This design was run with a modified .lib file in place of the original IHP SG13G2 PDK's. Gate delays, capacitances and power were changed (see the excerpt below), so these are not the results of the original IHP SG13G2. The PDK's .lef, .gds and wire RC files are unchanged.

## config.mk

```make
export PLATFORM = ihp-sg13g2
export DESIGN_NAME = uart_tx_arb
export DESIGN_NICKNAME = d
export VERILOG_FILES = /design/src/rtl/uart_tx_arb.sv
export SDC_FILE = /design/constraint.sdc
export NUM_CORES = 1
export LEC_CHECK = 0
export ABC_AREA = 1
export BUFFER_PORTS_ARGS = -buffer_cell sg13g2_buf_2
export CELL_PAD_IN_SITES_DETAIL_PLACEMENT = 2
export CELL_PAD_IN_SITES_GLOBAL_PLACEMENT = 2
export CORE_MARGIN = 35
export CORE_UTILIZATION = 34
export CTS_CLUSTER_DIAMETER = 120
export CTS_CLUSTER_SIZE = 6
export DETAILED_ROUTE_END_ITERATION = 16
export LIB_FILES = /design/modified/sg13g2_stdcell_typ_1p20V_25C.lib
export PLACE_DENSITY = 0.95
export SYNTH_ARGS = -nofsm -noshare
export SYNTH_HDL_FRONTEND = slang
export SYNTH_SLANG_ARGS = --single-unit
export TNS_END_PERCENT = 30
```

## constraint.sdc

```tcl
create_clock -name clk -period 3 [get_ports clk]
set_input_delay 0.6 -clock clk [delete_from_list [all_inputs] [get_ports clk]]
set_output_delay 0.6 -clock clk [all_outputs]
set_load 0.02 [all_outputs]
```

## src/rtl/uart_tx_arb.sv

```systemverilog
// Round-robin arbiter that lets N_REQ requesters share one uart_tx character port.
// A grant is issued only from IDLE while uart_tx reports ready, then the block tracks the ready handshake.
module uart_tx_arb #(
   parameter int DATA_WIDTH = 8,
   parameter int N_REQ      = 4
) (
   input  logic                          clk,
   input  logic                          rstn,
   input  logic [N_REQ-1:0]              req_valid,
   input  logic [N_REQ*DATA_WIDTH-1:0]   req_data,
   output logic [N_REQ-1:0]              req_ready,
   output logic [DATA_WIDTH-1:0]         tx_data,
   output logic                          tx_valid,
   input  logic                          tx_ready,
   output logic [$clog2(N_REQ)-1:0]      grant_id,
   output logic                          busy,
   output logic [15:0]                   sent_cnt
);

   localparam int IW = $clog2(N_REQ);

   typedef enum logic [1:0] {
      IDLE      = 2'd0,
      ISSUE     = 2'd1,
      WAIT_LOW  = 2'd2,
      WAIT_HIGH = 2'd3
   } state_t;

   state_t                  state_q;
   logic [IW-1:0]           ptr_q;
   logic [1:0]              wait_q;
   logic [DATA_WIDTH-1:0]   tx_data_q;
   logic [IW-1:0]           grant_id_q;
   logic                    tx_valid_q;
   logic [N_REQ-1:0]        req_ready_q;
   logic                    busy_q;
   logic [15:0]             sent_cnt_q;

   logic                    win_found_d;
   logic [IW-1:0]           win_idx_d;
   logic [IW:0]             scan_sum_d;
   logic [IW-1:0]           scan_idx_d;
   logic [IW-1:0]           ptr_d;
   logic [DATA_WIDTH-1:0]   win_data_d;
   logic [N_REQ-1:0]        win_onehot_d;

   // Rotating priority search: first valid index starting at ptr_q, wrapping modulo N_REQ
   always_comb begin
      win_found_d = 1'b0;
      win_idx_d   = '0;
      scan_sum_d  = '0;
      scan_idx_d  = '0;
      for (int k = 0; k < N_REQ; k++) begin
         scan_sum_d  = {1'b0, ptr_q} + (IW+1)'(k);
         scan_sum_d  = (scan_sum_d >= (IW+1)'(N_REQ)) ? scan_sum_d - (IW+1)'(N_REQ) : scan_sum_d;
         scan_idx_d  = scan_sum_d[IW-1:0];
         win_idx_d   = (req_valid[scan_idx_d] && !win_found_d) ? scan_idx_d : win_idx_d;
         win_found_d = win_found_d | req_valid[scan_idx_d];
      end
   end

   // Winner payload, one-hot acknowledge and the pointer that follows the winner
   always_comb begin
      win_data_d = '0;
      for (int i = 0; i < N_REQ; i++) begin
         win_data_d = (win_idx_d == IW'(i)) ? req_data[i*DATA_WIDTH +: DATA_WIDTH] : win_data_d;
      end
      win_onehot_d = {{(N_REQ-1){1'b0}}, 1'b1} << win_idx_d;
      if (win_idx_d == IW'(N_REQ-1)) begin
         ptr_d = '0;
      end else begin
         ptr_d = win_idx_d + IW'(1);
      end
   end

   // Arbitration FSM; every output is a register updated here
   always_ff @(posedge clk) begin
      if (!rstn) begin
         state_q     <= IDLE;
         ptr_q       <= '0;
         wait_q      <= 2'd0;
         tx_data_q   <= '0;
         grant_id_q  <= '0;
         tx_valid_q  <= 1'b0;
         req_ready_q <= '0;
         busy_q      <= 1'b0;
         sent_cnt_q  <= 16'd0;
      end else begin
         tx_valid_q  <= 1'b0;
         req_ready_q <= '0;
         case (state_q)
            IDLE: begin
               // sent_cnt steps with the grant so it already counts the character while tx_valid is high
               if (tx_ready && win_found_d) begin
                  state_q     <= ISSUE;
                  tx_data_q   <= win_data_d;
                  grant_id_q  <= win_idx_d;
                  ptr_q       <= ptr_d;
                  tx_valid_q  <= 1'b1;
                  req_ready_q <= win_onehot_d;
                  busy_q      <= 1'b1;
                  sent_cnt_q  <= sent_cnt_q + 16'd1;
               end else begin
                  busy_q      <= 1'b0;
               end
            end
            ISSUE: begin
               state_q <= WAIT_LOW;
               wait_q  <= 2'd0;
            end
            WAIT_LOW: begin
               if (!tx_ready) begin
                  state_q <= WAIT_HIGH;
               end else if (wait_q == 2'd3) begin
                  state_q <= IDLE;
                  busy_q  <= 1'b0;
               end else begin
                  wait_q  <= wait_q + 2'd1;
               end
            end
            WAIT_HIGH: begin
               if (tx_ready) begin
                  state_q <= IDLE;
                  busy_q  <= 1'b0;
               end else begin
                  state_q <= WAIT_HIGH;
               end
            end
            default: begin
               state_q <= IDLE;
               busy_q  <= 1'b0;
            end
         endcase
      end
   end

   assign req_ready = req_ready_q;
   assign tx_data   = tx_data_q;
   assign tx_valid  = tx_valid_q;
   assign grant_id  = grant_id_q;
   assign busy      = busy_q;
   assign sent_cnt  = sent_cnt_q;

endmodule
```

## ihp-sg13g2_excerpts/config.mk

```make
# Some lines of ihp-sg13g2/config.mk
# A value set with ?= is a default, which the design's own settings replace.
export DONT_USE_CELLS += \
sg13g2_lgcp_1 \
sg13g2_sighold \
sg13g2_slgcp_1 \
sg13g2_dfrbp_2
export IO_PLACER_V ?= Metal2
export IO_PLACER_H ?= Metal3
export MIN_ROUTING_LAYER    ?= Metal2
export MAX_ROUTING_LAYER    ?= Metal5
```

## ihp-sg13g2_excerpts/tech.lef

```lef
# Some lines of ihp-sg13g2/lef/sg13g2_tech.lef
LAYER Metal2
  TYPE ROUTING ;
  DIRECTION VERTICAL ;
  PITCH 0.48 ;
  WIDTH 0.20 ;
END Metal2
LAYER Metal3
  TYPE ROUTING ;
  DIRECTION HORIZONTAL ;
  PITCH 0.42 ;
  WIDTH 0.20 ;
END Metal3
LAYER Metal4
  TYPE ROUTING ;
  DIRECTION VERTICAL ;
  PITCH 0.48 ;
  WIDTH 0.20 ;
END Metal4
LAYER Metal5
  TYPE ROUTING ;
  DIRECTION HORIZONTAL ;
  PITCH 0.42 ;
  WIDTH 0.20 ;
END Metal5
# Some lines of ihp-sg13g2/lef/sg13g2_stdcell.lef
SITE CoreSite
  CLASS CORE ;
  SIZE 0.48 BY 3.78 ;
END CoreSite
```

## ihp-sg13g2_excerpts/setRC.tcl

```tcl
# Some lines of ihp-sg13g2/setRC.tcl
# kohm/um and pF/um, for estimates until the routed wires are extracted.
set_layer_rc -layer Metal2 -resistance 2.53519E-03 -capacitance 1.69121E-04
set_layer_rc -layer Metal3 -resistance 1.54329E-03 -capacitance 1.82832E-04
set_layer_rc -layer Metal4 -resistance 6.31424E-04 -capacitance 1.66454E-04
set_layer_rc -layer Metal5 -resistance 6.84051E-04 -capacitance 8.57431E-05
set_wire_rc -signal -resistance 2.07259E-03 -capacitance 1.73072E-04
set_wire_rc -clock -resistance 2.48603E-03 -capacitance 1.44812E-04
```

## ihp-sg13g2_excerpts/modified/cells.lib

```liberty
/* Modified .lib (not the original IHP SG13G2 values) */
/* An excerpt, not the whole library; the values are the modified ones that the flow read. It holds,
   for a selection of cell families, the type with the most total area after synthesis (run 1). Some
   cells of the worst setup path after synthesis (run 1) are included. Delay tables are given for
   some arcs of that path, cut to the rows and columns near its slews and loads. Of an arc's
   conditions, only those that set its delay on the path are kept. The other tables are samples, cut
   to their first index points. Everything else is left out. */
/* /design/modified/sg13g2_stdcell_typ_1p20V_25C.lib (modified) */
library (sg13g2_stdcell_typ_1p20V_25C) {
  delay_model : table_lookup;
  capacitive_load_unit (1,pf);
  leakage_power_unit : "1pW";
  time_unit : "1ns";
  voltage_unit : "1V";
  nom_voltage : 1.2;
  power_lut_template (POWER_7x7ds1) {
    variable_1 : input_transition_time;
    variable_2 : total_output_net_capacitance;
  }
  lu_table_template (TIMING_DELAY_7x7ds1) {
    variable_1 : input_net_transition;
    variable_2 : total_output_net_capacitance;
  }
  power_lut_template (passive_POWER_7x1ds1) {
    variable_1 : input_transition_time;
  }
  cell (sg13g2_a21oi_1) {
    area : 9.072;
    cell_leakage_power : 115.622;
    pin (Y) {
      direction : "output";
      function : "!((A1*A2)+B1)";
      timing () {
        related_pin : "B1";
        timing_sense : negative_unate;
        timing_type : combinational;
        when : "(A1 * !A2)";
        cell_rise (TIMING_DELAY_7x7ds1) {
          index_1 ("0.0186, 0.0966");
          index_2 ("0.001, 0.0234");
          values ( \
            "0.0504471, 0.202785", \
            "0.0814806, 0.242956" \
          );
        }
      }
    }
    pin (A1) {
      direction : "input";
      capacitance : 0.00397837;
    }
    pin (A2) {
      direction : "input";
      capacitance : 0.00402533;
    }
    pin (B1) {
      direction : "input";
      capacitance : 0.00379934;
    }
  }
  cell (sg13g2_and2_1) {
    area : 9.072;
    cell_leakage_power : 114.216;
    pin (X) {
      direction : "output";
      function : "(A*B)";
      timing () {
        related_pin : "A";
        timing_sense : positive_unate;
        timing_type : combinational;
        cell_rise (TIMING_DELAY_7x7ds1) {
          index_1 ("0.0186, 0.0966, 0.174");
          index_2 ("0.001, 0.0234, 0.039");
          values ( \
            "0.0875127, 0.178308, 0.235996", \
            "0.130003, 0.222083, 0.279671", \
            "0.157887, 0.251057, 0.308943" \
          );
        }
      }
    }
    pin (A) {
      direction : "input";
      capacitance : 0.00287309;
    }
    pin (B) {
      direction : "input";
      capacitance : 0.00286582;
    }
  }
  cell (sg13g2_buf_2) {
    area : 9.072;
    pin (X) {
      direction : "output";
      function : "A";
      timing () {
        related_pin : "A";
        timing_sense : positive_unate;
        timing_type : combinational;
        cell_rise (TIMING_DELAY_7x7ds1) {
          index_1 ("0.0186, 0.0966");
          index_2 ("0.001, 0.0468");
          values ( \
            "0.0487794, 0.109796", \
            "0.0813523, 0.143309" \
          );
        }
      }
    }
    pin (A) {
      direction : "input";
      capacitance : 0.00301215;
    }
  }
  cell (sg13g2_buf_8) {
    area : 23.5872;
    cell_leakage_power : 436.395;
    pin (X) {
      direction : "output";
      function : "A";
    }
    pin (A) {
      direction : "input";
      capacitance : 0.00985065;
    }
  }
  cell (sg13g2_dfrbpq_1) {
    area : 48.9888;
    cell_leakage_power : 530.937;
    pin (Q) {
      direction : "output";
      function : "IQ";
      timing () {
        related_pin : "CLK";
        timing_sense : non_unate;
        timing_type : rising_edge;
        cell_rise (TIMING_DELAY_7x7ds1) {
          index_1 ("0.0186, 0.0966, 0.174");
          index_2 ("0.001, 0.0234, 0.039");
          values ( \
            "0.214147, 0.303532, 0.362875", \
            "0.26562, 0.355792, 0.415294", \
            "0.300786, 0.390793, 0.450279" \
          );
        }
      }
    }
    pin (CLK) {
      direction : "input";
      capacitance : 0.00285277;
      internal_power () {
        rise_power (passive_POWER_7x1ds1) {
          index_1 ("0.0186, 0.0966");
          values ( \
            "0.0112677, 0.0108737" \
          );
        }
      }
    }
    pin (D) {
      direction : "input";
      capacitance : 0.00146221;
    }
    pin (RESET_B) {
      direction : "input";
      capacitance : 0.00523926;
    }
    ff (IQ,IQN) {
      clear : "RESET_B'";
      clocked_on : "CLK";
      next_state : "D";
    }
  }
  cell (sg13g2_inv_1) {
    area : 5.4432;
    cell_leakage_power : 53.5527;
    pin (Y) {
      direction : "output";
      function : "!(A)";
      timing () {
        related_pin : "A";
        timing_sense : negative_unate;
        timing_type : combinational;
        cell_fall (TIMING_DELAY_7x7ds1) {
          index_1 ("0.0186, 0.0966");
          index_2 ("0.001, 0.0234");
          values ( \
            "0.0298257, 0.108222", \
            "0.0595263, 0.176775" \
          );
        }
      }
      internal_power () {
        related_pin : "A";
        rise_power (POWER_7x7ds1) {
          index_1 ("0.0186, 0.0966, 0.174");
          index_2 ("0.001, 0.0234, 0.039");
          values ( \
            "0.00116914, 0.00150345, 0.00149885", \
            "0.0011688, 0.00131735, 0.00137638", \
            "0.00131008, 0.00127447, 0.00131012" \
          );
        }
      }
    }
    pin (A) {
      direction : "input";
      capacitance : 0.00335492;
    }
  }
  cell (sg13g2_nand2_1) {
    area : 7.2576;
    cell_leakage_power : 102.369;
    pin (Y) {
      direction : "output";
      function : "!(A*B)";
      timing () {
        related_pin : "A";
        timing_sense : negative_unate;
        timing_type : combinational;
        cell_rise (TIMING_DELAY_7x7ds1) {
          index_1 ("0.0186, 0.0966, 0.174");
          index_2 ("0.001, 0.0234, 0.039");
          values ( \
            "0.0308965, 0.11813, 0.176931", \
            "0.0594396, 0.176138, 0.237036", \
            "0.0736838, 0.222099, 0.29027" \
          );
        }
      }
    }
    pin (A) {
      direction : "input";
      capacitance : 0.00331882;
    }
    pin (B) {
      direction : "input";
      capacitance : 0.00342484;
    }
  }
  cell (sg13g2_nor2_1) {
    area : 7.2576;
    cell_leakage_power : 106.971;
    pin (Y) {
      direction : "output";
      function : "!(A+B)";
      timing () {
        related_pin : "B";
        timing_sense : negative_unate;
        timing_type : combinational;
        cell_rise (TIMING_DELAY_7x7ds1) {
          index_1 ("0.0186, 0.0966, 0.174");
          index_2 ("0.001, 0.0234");
          values ( \
            "0.0329626, 0.156132", \
            "0.054236, 0.188965", \
            "0.065727, 0.219898" \
          );
        }
        cell_fall (TIMING_DELAY_7x7ds1) {
          index_1 ("0.0966, 0.174");
          index_2 ("0.001, 0.0234");
          values ( \
            "0.0401727, 0.111396", \
            "0.0507255, 0.143366" \
          );
        }
      }
      internal_power () {
        related_pin : "B";
        rise_power (POWER_7x7ds1) {
          index_1 ("0.0186, 0.0966");
          index_2 ("0.001, 0.0234, 0.039");
          values ( \
            "0.00161027, 0.00191146, 0.00191327", \
            "0.00155014, 0.00172886, 0.00175447" \
          );
        }
      }
    }
    pin (A) {
      direction : "input";
      capacitance : 0.0035576;
    }
    pin (B) {
      direction : "input";
      capacitance : 0.0034153;
    }
  }
  cell (sg13g2_o21ai_1) {
    area : 9.072;
    cell_leakage_power : 92.4472;
    pin (Y) {
      direction : "output";
      function : "!((A1+A2)*B1)";
      timing () {
        related_pin : "A2";
        timing_sense : negative_unate;
        timing_type : combinational;
        cell_fall (TIMING_DELAY_7x7ds1) {
          index_1 ("0.0186, 0.0966, 0.174");
          index_2 ("0.001, 0.0234");
          values ( \
            "0.0318511, 0.108275", \
            "0.0506781, 0.13668", \
            "0.0609698, 0.160098" \
          );
        }
      }
    }
    pin (A1) {
      direction : "input";
      capacitance : 0.0047876;
    }
    pin (A2) {
      direction : "input";
      capacitance : 0.00474365;
    }
    pin (B1) {
      direction : "input";
      capacitance : 0.00455767;
    }
  }
  cell (sg13g2_tiehi) {
    area : 7.2576;
    cell_leakage_power : 58.6468;
    pin (L_HI) {
      direction : "output";
      function : "1";
    }
  }
  cell (sg13g2_xnor2_1) {
    area : 14.5152;
    cell_leakage_power : 140.232;
    pin (Y) {
      direction : "output";
      function : "!(A^B)";
      timing () {
        related_pin : "A";
        timing_sense : non_unate;
        timing_type : combinational;
        cell_rise (TIMING_DELAY_7x7ds1) {
          index_1 ("0.0186, 0.0966");
          index_2 ("0.001, 0.0234");
          values ( \
            "0.0522203, 0.178958", \
            "0.0786603, 0.20984" \
          );
        }
      }
    }
    pin (A) {
      direction : "input";
      capacitance : 0.00567801;
    }
    pin (B) {
      direction : "input";
      capacitance : 0.00513919;
    }
  }
}
```

(results with the modified .lib)
### Word level (Yosys, flattened, before mapping)

Cells that the tools add are included.

* bitwise gates (word level): 3
* shifts and indexed selects: 1
* add/subtract/negate cells: 10
* $lt $le $gt $ge: 8
* equality and inequality tests: 13
* reduce and logical (&&, ||, !) cells: 17
* mux-type cells: 34

Operators with widths (count)
* $mux W8: 4
* $mux W2: 15
* $add A16 B1 Y16 const B: 1
* $lt A2 B3 Y1 const B: 4
* $eq A2 B2 Y1 const B: 5
* $ne A2 B2 Y1 const B: 5
* $ge A3 B3 Y1 const B: 3
* $bmux W1 S2: 4
* $mux W1: 8
* $pmux W2 S4: 1
* $sub A2 B1 Y2 const B: 4
* $add A2 B2 Y3 const B: 2
* $reduce_and A2 Y1: 3
* $reduce_and A3 Y1: 2
* $add A2 B1 Y2 const B: 2
* $eq A2 B1 Y1 const B: 2
* $logic_and A1 B1 Y1: 4
* $logic_not A2 Y1: 2
* $pmux W2 S2: 1
* $reduce_and A4 Y1: 1
* $shl A1 B2 Y4 const A: 1
* $add A2 B1 Y3 const B: 1
* $ge A2 B3 Y1 const B: 1
* $logic_not A1 Y1: 3
* other kinds (5): 7

* register bits after elaboration: 38
* word-level logic and storage cells: 95
* output and inout bits: 32
* input bits: 39

### Logic depth before layout (Yosys ltp)

Gate-level depths: netlist (run 1).

* depth after elaboration: 15
* mapped depth: 15
* gate-level depth less buffers: 15

### Worst setup path after synthesis (run 1)

OpenSTA, ideal clock, no wires.

* kind: input to register
* start: in req_valid[0]
* end: reg tx_data_q[2], in the netlist tx_data[2]
* required time: 2835 ps
* arrival: 1650 ps
* cell stages on the path: 13
* buffers on the path: 2
* slack: 1184 ps
* cell sequence: nor2_1 -> nor3_1 -> nor2_1 -> inv_1 -> a21oi_1 -> nor2_1 -> nor2_1 -> buf_4 -> buf_2 -> nor3_1 -> nor2_1 -> nor2b_1 -> o21ai_1

* word-level cells in the longest chain between the ends: 12

Ends and longest elaborated chain
* start: declaration: line 9 `input logic [N_REQ-1:0] req_valid,`
* $bmux W1 S2: line 57, 58
* $mux W1 (not written as such): line 57, 58
* $logic_not A1 Y1 or $or A1 B1 Y1 (tied branches): line 57, 58
* $logic_and A1 B1 Y1, or another cell as far along: line 57 `win_idx_d = (req_valid[scan_idx_d] && !win_found_d) ? scan_idx_d : win_idx_d;`
* $mux W2, or another cell as far along: line 57
* $mux W2 or $logic_and A1 B1 Y1 (tied branches): line 57
* $mux W2: line 57
* $logic_not A2 Y1: line 66 `win_data_d = (win_idx_d == IW'(i)) ? req_data[i*DATA_WIDTH +: DATA_WIDTH] : win_data_d;`
* $mux W8 (4 in series): line 66
* end signal: assignment: line 96 `tx_data_q <= win_data_d;`
* end: declaration: line 32 `logic [DATA_WIDTH-1:0] tx_data_q;`

Parallel ways exist; a longest one is shown, timed or not. The select of a mux whose other input is x is not followed.
A chain may end at the register's enable or synchronous reset.

### Final worst setup path (run 1)

* start: reg ptr_q[0]
* end: reg tx_data_q[2], in the netlist tx_data[2]

* word-level cells in the longest chain between the ends: 15

Ends and longest elaborated chain
* start: declaration: line 30 `logic [IW-1:0] ptr_q;`
* start signal: assignment: line 98 `ptr_q <= ptr_d;`
* $add A2 B1 Y3: line 54 `scan_sum_d = {1'b0, ptr_q} + (IW+1)'(k);`
* $ge A3 B3 Y1 or $sub A2 B1 Y2 (tied branches): line 55 `scan_sum_d = (scan_sum_d >= (IW+1)'(N_REQ)) ? scan_sum_d - (IW+1)'(N_REQ) : scan_sum_d;`
* $mux W2: line 55
* $bmux W1 S2: line 57, 58
* $mux W1 (not written as such): line 57, 58
* $or A1 B1 Y1: line 58 `win_found_d = win_found_d | req_valid[scan_idx_d];`
* $logic_not A1 Y1 or $or A1 B1 Y1 (tied branches): line 57, 58
* $logic_and A1 B1 Y1 or $logic_not A1 Y1 (tied branches): line 57
* $mux W2 or $logic_and A1 B1 Y1 (tied branches): line 57
* $mux W2: line 57
* $logic_not A2 Y1: line 66
* $mux W8 (4 in series): line 66

Parallel ways exist; a longest one is shown, timed or not. The select of a mux whose other input is x is not followed.

### Cells and area after synthesis (run 1), for the excerpt's cell types

Instances and area
* dfrbpq_1: count 38, total area 1861.6 sq um
* nor2_1: count 73, total area 529.8 sq um
* inv_1: count 52, total area 283.0 sq um
* o21ai_1: count 27, total area 244.9 sq um
* nand2_1: count 26, total area 188.7 sq um
* a21oi_1: count 8, total area 72.6 sq um
* buf_8: count 2, total area 47.2 sq um
* xnor2_1: count 2, total area 29.0 sq um
* buf_2: count 3, total area 27.2 sq um
* and2_1: count 2, total area 18.1 sq um
* tiehi: count 1, total area 7.3 sq um
* other types (14): count 92, total area 901.8 sq um
* total: count 326, total area 4211.2 sq um

### Slew, load and delay along the worst setup path after synthesis (run 1)

OpenSTA, ideal clock, no wires.

* kind: input to register
* input arrival: 0.6000 ns

Arcs
* nor2_1: timing arc B to Y, edges fall to rise, input transition 0.0000 ns, fanout 3, output load 0.0106 pF, cell delay 0.0794 ns, output arrival 0.6794 ns
* nor3_1: timing arc B to Y, edges rise to fall, input transition 0.0975 ns, fanout 2, output load 0.0069 pF, cell delay 0.0685 ns, output arrival 0.7478 ns
* nor2_1: timing arc A to Y, edges fall to rise, input transition 0.0575 ns, fanout 2, output load 0.0081 pF, cell delay 0.0897 ns, output arrival 0.8375 ns
* inv_1: timing arc A to Y, edges rise to fall, input transition 0.0834 ns, fanout 2, output load 0.0070 pF, cell delay 0.0843 ns, output arrival 0.9218 ns
* a21oi_1: timing arc B1 to Y, edges fall to rise, input transition 0.0598 ns, fanout 2, output load 0.0085 pF, cell delay 0.1195 ns, output arrival 1.0414 ns
* nor2_1: timing arc B to Y, edges rise to fall, input transition 0.1161 ns, fanout 2, output load 0.0066 pF, cell delay 0.0621 ns, output arrival 1.1035 ns
* nor2_1: timing arc B to Y, edges fall to rise, input transition 0.0441 ns, fanout 2, output load 0.0078 pF, cell delay 0.0785 ns, output arrival 1.1820 ns
* buf_4: timing arc A to X, edges rise to rise, input transition 0.0800 ns, fanout 10, output load 0.0343 pF, cell delay 0.1141 ns, output arrival 1.2961 ns
* buf_2: timing arc A to X, edges rise to rise, input transition 0.0458 ns, fanout 10, output load 0.0395 pF, cell delay 0.1117 ns, output arrival 1.4078 ns
* nor3_1: timing arc C to Y, edges rise to fall, input transition 0.0785 ns, fanout 1, output load 0.0036 pF, cell delay 0.0462 ns, output arrival 1.4540 ns
* nor2_1: timing arc A to Y, edges fall to rise, input transition 0.0438 ns, fanout 1, output load 0.0027 pF, cell delay 0.0555 ns, output arrival 1.5095 ns
* nor2b_1: timing arc B_N to Y, edges rise to rise, input transition 0.0405 ns, fanout 1, output load 0.0050 pF, cell delay 0.0975 ns, output arrival 1.6069 ns
* o21ai_1: timing arc A2 to Y, edges rise to fall, input transition 0.0585 ns, fanout 1, output load 0.0015 pF, cell delay 0.0432 ns, output arrival 1.6501 ns

* arrival: 1.6501 ns
* required time: 2.8346 ns
* slack: 1.1845 ns

(results with the modified .lib)
==> impl_metrics.env, run 1 <==
export IMPL_grt_overflow=0
export IMPL_antenna_found_initial=0
export IMPL_tap_cell_count=0
export IMPL_crit_type="reg -> reg"
export IMPL_hold_path_depth=2
export IMPL_p_per_area_nw_per_um2=313
export IMPL_wire_per_inst_um=26.1
export IMPL_cts_tree="done"
export IMPL_synth_area_leaders="dfrbpq_1 (44%), nor2_1 (13%), nor3_1 (10%)"
export IMPL_dp_hpwl_um=9960
export IMPL_finalWirelength_um=11600
export IMPL_setup_viol=0
export IMPL_finalNetCount=485
export IMPL_grtUsagemetal3=0.0765
export IMPL_synthMuxAreaShare=0
export IMPL_metal4_usage=0
export IMPL_place_inst=435
export IMPL_areaGrowthSynthToFinish_pct=24.3
export IMPL_chipWidth_um=181
export IMPL_num_rows=28
export IMPL_grt_use_metal2=0.121
export IMPL_ys_warnings_count=1
export IMPL_drive_above_1_share=0.215
export IMPL_ys_seq_area_frac=0.442
export IMPL_drt_initial_drc_count=82
export IMPL_synth_comb_area_leader="simple AND/OR/NAND/NOR gates"
export IMPL_ys_seq_elements=38
export IMPL_fmax_mhz=437
export IMPL_dieArea_um2=32900
export IMPL_clkTransAtPathRegs_ns=0.04
export IMPL_ff_latch_area_um2=1860
export IMPL_synth_compound_area_frac=0.0754
export IMPL_peakVddDrop_mv=3.11
export IMPL_root_buffer="buf_4"
export IMPL_hold_path_class="reg -> reg"
export IMPL_final_cell_mix="nor2_1 (73), buf_2 (72), inv_1 (52), nor3_1 (47)"
export IMPL_synth_top_cell_by_area="dfrbpq_1"
export IMPL_status="completed"
export IMPL_synth_simple_gate_area_share=0.365
export IMPL_cts_hold_buf=0
export IMPL_grt_pass1_vias=2561
export IMPL_clock_skew_ns=0.00302
export IMPL_synth_xor_xnor_area_share=0.0103
export IMPL_worstPathRequired_ns=3.03
export IMPL_viasPerCell=5.06
export IMPL_drv_fanout=0
export IMPL_final_common_cell="nor2_1"
export IMPL_rsz0062_at_grt="no"
export IMPL_synth_top_cell_area_share=0.442
export IMPL_layoutNonFillerInstCount=446
export IMPL_hold_start="tx_data[1]"
export IMPL_diodes=0
export IMPL_clock_sinks=38
export IMPL_via_count=2258
export IMPL_cts_max_path_buffers=2
export IMPL_reg2regPathDepth=13
export IMPL_start_util=0.359
export IMPL_dpl_instance_area_um2=5080
export IMPL_cp_max_fo=8
export IMPL_finalHoldViolCount=0
export IMPL_fin_area_um2=5230
export IMPL_cts_buffers=9
export IMPL_p_leak_nw=409
export IMPL_finalCriticalPeriod_ns=2.29
export IMPL_globalplace_congestion=0.546
export IMPL_grt_pass1_wl_um=17800
export IMPL_finish_utilization=0.446
export IMPL_synthCells=326
export IMPL_drcViolationCount=0
export IMPL_core_um2=11700
export IMPL_syn_avg_cell_area_um2=12.9
export IMPL_p_total_mw=1.64
export IMPL_cap_violations=0
export IMPL_fp_dieH_um=181
export IMPL_cts_resized=0
export IMPL_end_kind="flop"
export IMPL_grt_busiest_layer="Metal2"
export IMPL_post_place_ws_ns=0.634
export IMPL_ios=71
export IMPL_drv_slew=0
export IMPL_cts_setup_buffers=0
export IMPL_hold_end="tx_data[1]"
export IMPL_multiInputGateArea_um2=1900
export IMPL_grt_max_degree=9
export IMPL_worstReg2RegStart="ptr_q[0]"
export IMPL_startpoint_type="flop"
export IMPL_port_buffers=70
export IMPL_fillers=858
export IMPL_setup_ws_ns=0.712
export IMPL_ant_nets=0
export IMPL_min_period_over_period=0.763
export IMPL_finalSetupTns_ns=0
export IMPL_track_usage=0.0482
export IMPL_maxSlewHeadroom=0.869
export IMPL_hold_worst_slack_ns=0.396
export IMPL_regToRegSetupSlack_ns=0.71
export IMPL_dr_pass1_iters=4
export IMPL_synthDistinctLibCells=25
export IMPL_htreeDepth=3
export IMPL_reg2reg_to="tx_data[2]"
export IMPL_clock_latency_ns=0.20
export IMPL_syn_cell_area_um2=4210
export IMPL_worstMarginPinSlew_ns=0.327
export IMPL_arrival_ns=2.32
[where the power goes]
group | total (mW) | internal [mW] | switching [mW]
clock | 0.190 | 0.0700 | 0.120
combinational | 0.615 | 0.148 | 0.467
sequential | 0.832 | 0.799 | 0.0332
[worst max-delay path: stages, from the launching register on]
cell and delay (ns):
dfrbpq_1 0.34, buf_1 0.19, nor2b_1 0.17, nor3_1 0.07, nor2_1 0.10, inv_1 0.11
a21oi_1 0.14, nor2_1 0.08, nor2_1 0.24, buf_1 0.20, nand2_1 0.25, o21ai_1 0.12
nor2b_1 0.06, o21ai_1 0.06
[worst max path at each step]
| stage | endpoint | from | depth (start not counted) |
|---|---|---|---|
| global route | tx_data[0] | ptr_q[0] | 13 |
| CTS | tx_data[2] | ptr_q[0] | 13 |
| floorplan | tx_data[2] | req_valid[0] | 13 |
| global placement | tx_data[2] | req_valid[0] | 13 |
| finish | tx_data[2] | ptr_q[0] | 13 |
| detailed placement | tx_data[2] | req_valid[2] | 13 |
[state kept, by name, indices dropped and copies added, names as in the netlist]
| name | cells |
|---|---|
| wait_q | 2 |
| ptr_q | 2 |
| req_ready | 4 |
| tx_valid | 1 |
| sent_cnt | 16 |
| tx_data | 8 |
| state_q | 2 |
| grant_id | 2 |
| busy | 1 |
[cell type report]
class / instances / share of cell area
clock buffer: 11 / 0.0284
inverter: 56 / 0.0624
multi-input combinational: 221 / 0.363
sequential: 38 / 0.356
tie: 38 / 0.0527
timing repair buffer: 82 / 0.138
[metal layers]
metal   part of all wire  wire length, µm
Metal3              0.43             5020
Metal5           0.00060                7
Metal2              0.57             6580
Metal4            0.0031               36
[cell usage after synthesis]
cell type	number
buf_4	1
dfrbpq_1	38
nand2_1	26
buf_8	2
nand3b_1	1
buf_1	4
a21oi_1	8
inv_8	1
nor2b_1	20
and2_1	2
nor2_1	73
inv_2	2
nand2_2	3
o21ai_1	27
tiehi	1
inv_1	52
xnor2_1	2
inv_4	1
nor3_2	4
nor2_2	3
nor3_1	47
xor2_1	1
buf_2	3
nand3_1	3
nor4_2	1
[cells by family after synthesis]
group,count (synthesis)
AOI/OAI and AO/OA,35
xor gates and xnor gates,3
buffers and inverters,66
DFF,38
other,1
and+or+nand+nor,183
(Power assumes the default switching activity.)
==> run 2, diff against run 1 <==
Settings changed: ABC_AREA 1 to 0, CORE_UTILIZATION 34 to 30, PLACE_DENSITY 0.95 to 0.9.
Clock period 3 ns to 2.1 ns, I/O delays scaled along.
(results with the modified .lib)
==> run 2 against run 1 <==
Sequential power is 29% higher. Non-clock buffer count increased by 11. First-iteration DRC count grew 21%. Global-route usage is 0.36 points lower. Critical path depth is 8 lower. Final cell count fell by 13%. Total power fell by 4.4%. Sequential share of layout area increased by 0.90 points. Largest power group unchanged. Highest routed layer is now Metal4.
==> impl_metrics.env, run 2 <==
export IMPL_drt_initial_drc_count=99
export IMPL_ys_seq_area_frac=0.464
export IMPL_ys_seq_elements=38
export IMPL_netSwitchingFraction=0.220
export IMPL_globalplace_congestion=0.563
export IMPL_yosys_cell_count_top_type="dfrbpq_1"
export IMPL_fin_area_um2=5100
export IMPL_grt_overflow=0
export IMPL_p_clk_frac=0.170
export IMPL_grt_max_degree=9
export IMPL_cts_hold_buf=0
export IMPL_cts_max_path_buffers=2
export IMPL_ant_nets=0
export IMPL_final_common_cell="buf_2"
export IMPL_status="completed"
export IMPL_finalCriticalPeriod_ns=1.88
export IMPL_ios=71
export IMPL_dpl_instance_area_um2=4960
export IMPL_diodes=0
export IMPL_synthDistinctLibCells=34
export IMPL_areaGrowthSynthToFinish_pct=27.2
export IMPL_worstMarginPinSlew_ns=0.374
export IMPL_clock_sinks=38
export IMPL_tap_cell_count=0
export IMPL_pwr_share_comb=0.144
export IMPL_clkTransAtPathRegs_ns=0.04
export IMPL_wire_per_inst_um=29.1
export IMPL_p_per_area_nw_per_um2=307
export IMPL_drcViolationCount=0
export IMPL_share_seq_of_total_power=0.686
export IMPL_regToRegSetupSlack_ns=0.22
export IMPL_finalHoldViolCount=0
export IMPL_p_int_mw=1.22
export IMPL_syn_avg_cell_area_um2=15.2
export IMPL_arrival_ns=1.89
export IMPL_clock_skew_ns=0.00356
export IMPL_finalNetCount=429
export IMPL_chipWidth_um=186
export IMPL_dp_hpwl_um=9610
export IMPL_synth_top_cell_area_share=0.464
export IMPL_fillers=897
export IMPL_final_cell_mix="buf_2 (72), dfrbpq_1 (38), tiehi (38), inv_1 (27), a21oi_1 (26)"
export IMPL_layoutNonFillerInstCount=390
export IMPL_drv_fanout=0
export IMPL_cp_max_fo=6
export IMPL_min_period_over_period=0.895
export IMPL_p_leak_nw=475
export IMPL_end_kind="flop"
export IMPL_crit_type="reg -> reg"
export IMPL_cts_resized=0
export IMPL_finalSetupTns_ns=0
export IMPL_setup_viol=0
export IMPL_maxSlewHeadroom=0.851
export IMPL_drive_above_1_share=0.228
export IMPL_synth_area_leaders="dfrbpq_1 (46%), a21oi_1 (5.9%), and3_1 (5.4%)"
export IMPL_fmax_mhz=532
export IMPL_rsz0062_at_grt="no"
export IMPL_grt_pass1_wl_um=16700
export IMPL_largest_reg_flops=16
export IMPL_hold_path_class="reg -> reg"
export IMPL_start_util=0.318
export IMPL_syn_cell_area_um2=4010
export IMPL_clock_latency_ns=0.20
export IMPL_cts_tree="done"
export IMPL_synth_top_cell_by_area="dfrbpq_1"
export IMPL_synthCells=264
export IMPL_power_switching_uw=345
export IMPL_drv_slew=0
export IMPL_finalWirelength_um=11300
export IMPL_root_buffer="buf_4"
export IMPL_cts_buffers=9
export IMPL_antenna_found_initial=0
export IMPL_htreeDepth=3
export IMPL_startpoint_type="flop"
export IMPL_fp_dieH_um=186
export IMPL_synth_ff_type="dfrbpq_1"
export IMPL_dr_pass1_iters=4
export IMPL_ys_warnings_count=1
export IMPL_worstPathRequired_ns=2.11
export IMPL_track_usage=0.0446
export IMPL_synthTopCellsByCount="dfrbpq_1 (38), inv_1 (27), a21oi_1 (26)"
export IMPL_num_rows=29
export IMPL_viasPerCell=5.47
export IMPL_place_inst=379
export IMPL_port_buffers=70
export IMPL_grt_pass1_vias=2373
export IMPL_cap_violations=0
export IMPL_peakVddDrop_mv=3.02
export IMPL_dieArea_um2=34500
export IMPL_cts_setup_buffers=0
export IMPL_core_um2=12600
export IMPL_via_count=2132
-- run 2: cell families after synthesis --
family	Yosys count	share of synthesized area
muxes	1	0.00452
and+or+nand+nor	116	0.287
other	1	0.00181
xor gates and xnor gates	14	0.0506
AOI/OAI and AO/OA	52	0.123
buffers and inverters	42	0.0687
DFF	38	0.464
-- run 2: area by class of cell --
cell class | instances | area (µm²) | share of cell area
Timing Repair Buffer | 93 | 802 | 0.157
Sequential cell | 38 | 1860 | 0.365
Multi-Input combinational cell | 183 | 1870 | 0.366
Tie cell | 38 | 276 | 0.0540
Clock buffer | 11 | 149 | 0.0292
Inverter | 27 | 147 | 0.0288
-- run 2: critical path: stages, from the launching register on --
cell      delay [ns]
dfrbpq_1        0.35
nand4_1         0.36
nor4_2          0.25
nand4_1         0.37
or3_1           0.24
a21oi_1         0.12
-- run 2: routing by layer --
layer	wire length, µm	vias up	GRT usage
Metal3	5640	17	0.0795
Metal2	5650	958	0.101
Metal4	42	0	0
Metal5	0	-	0
Metal1	-	1157	-
-- run 2: metrics by stage --
stage	utilization	total power [mW]	setup slack, ns	hold WS, ns
6_report	0.404	1.57	0.221	0.414
5_1_grt	0.404	1.64	0.157	0.426
4_1_cts	0.404	1.59	0.249	0.417
3_5_place_dp	0.392	1.31	0.271	0.403
3_3_place_gp	0.392	1.30	0.366	0.391
2_1_floorplan	-	1.23	0.504	0.385
-- run 2: power by group through the flow --
stage,combinational (mW),clock [mW],sequential (mW)
3_5_place_dp,0.229,0,1.08
4_1_cts,0.230,0.283,1.07
5_1_grt,0.254,0.311,1.08
6_report,0.226,0.267,1.07
3_3_place_gp,0.221,0,1.08
2_1_floorplan,0.132,0,1.10
-- run 2: path summary, 6_finish.rpt --
path,from,end,depth (start not counted)
min reg2reg,sent_cnt[15],sent_cnt[15],2
max,sent_cnt[0],sent_cnt[10],5
min,sent_cnt[15],sent_cnt[15],2
max reg2reg,sent_cnt[0],sent_cnt[10],5
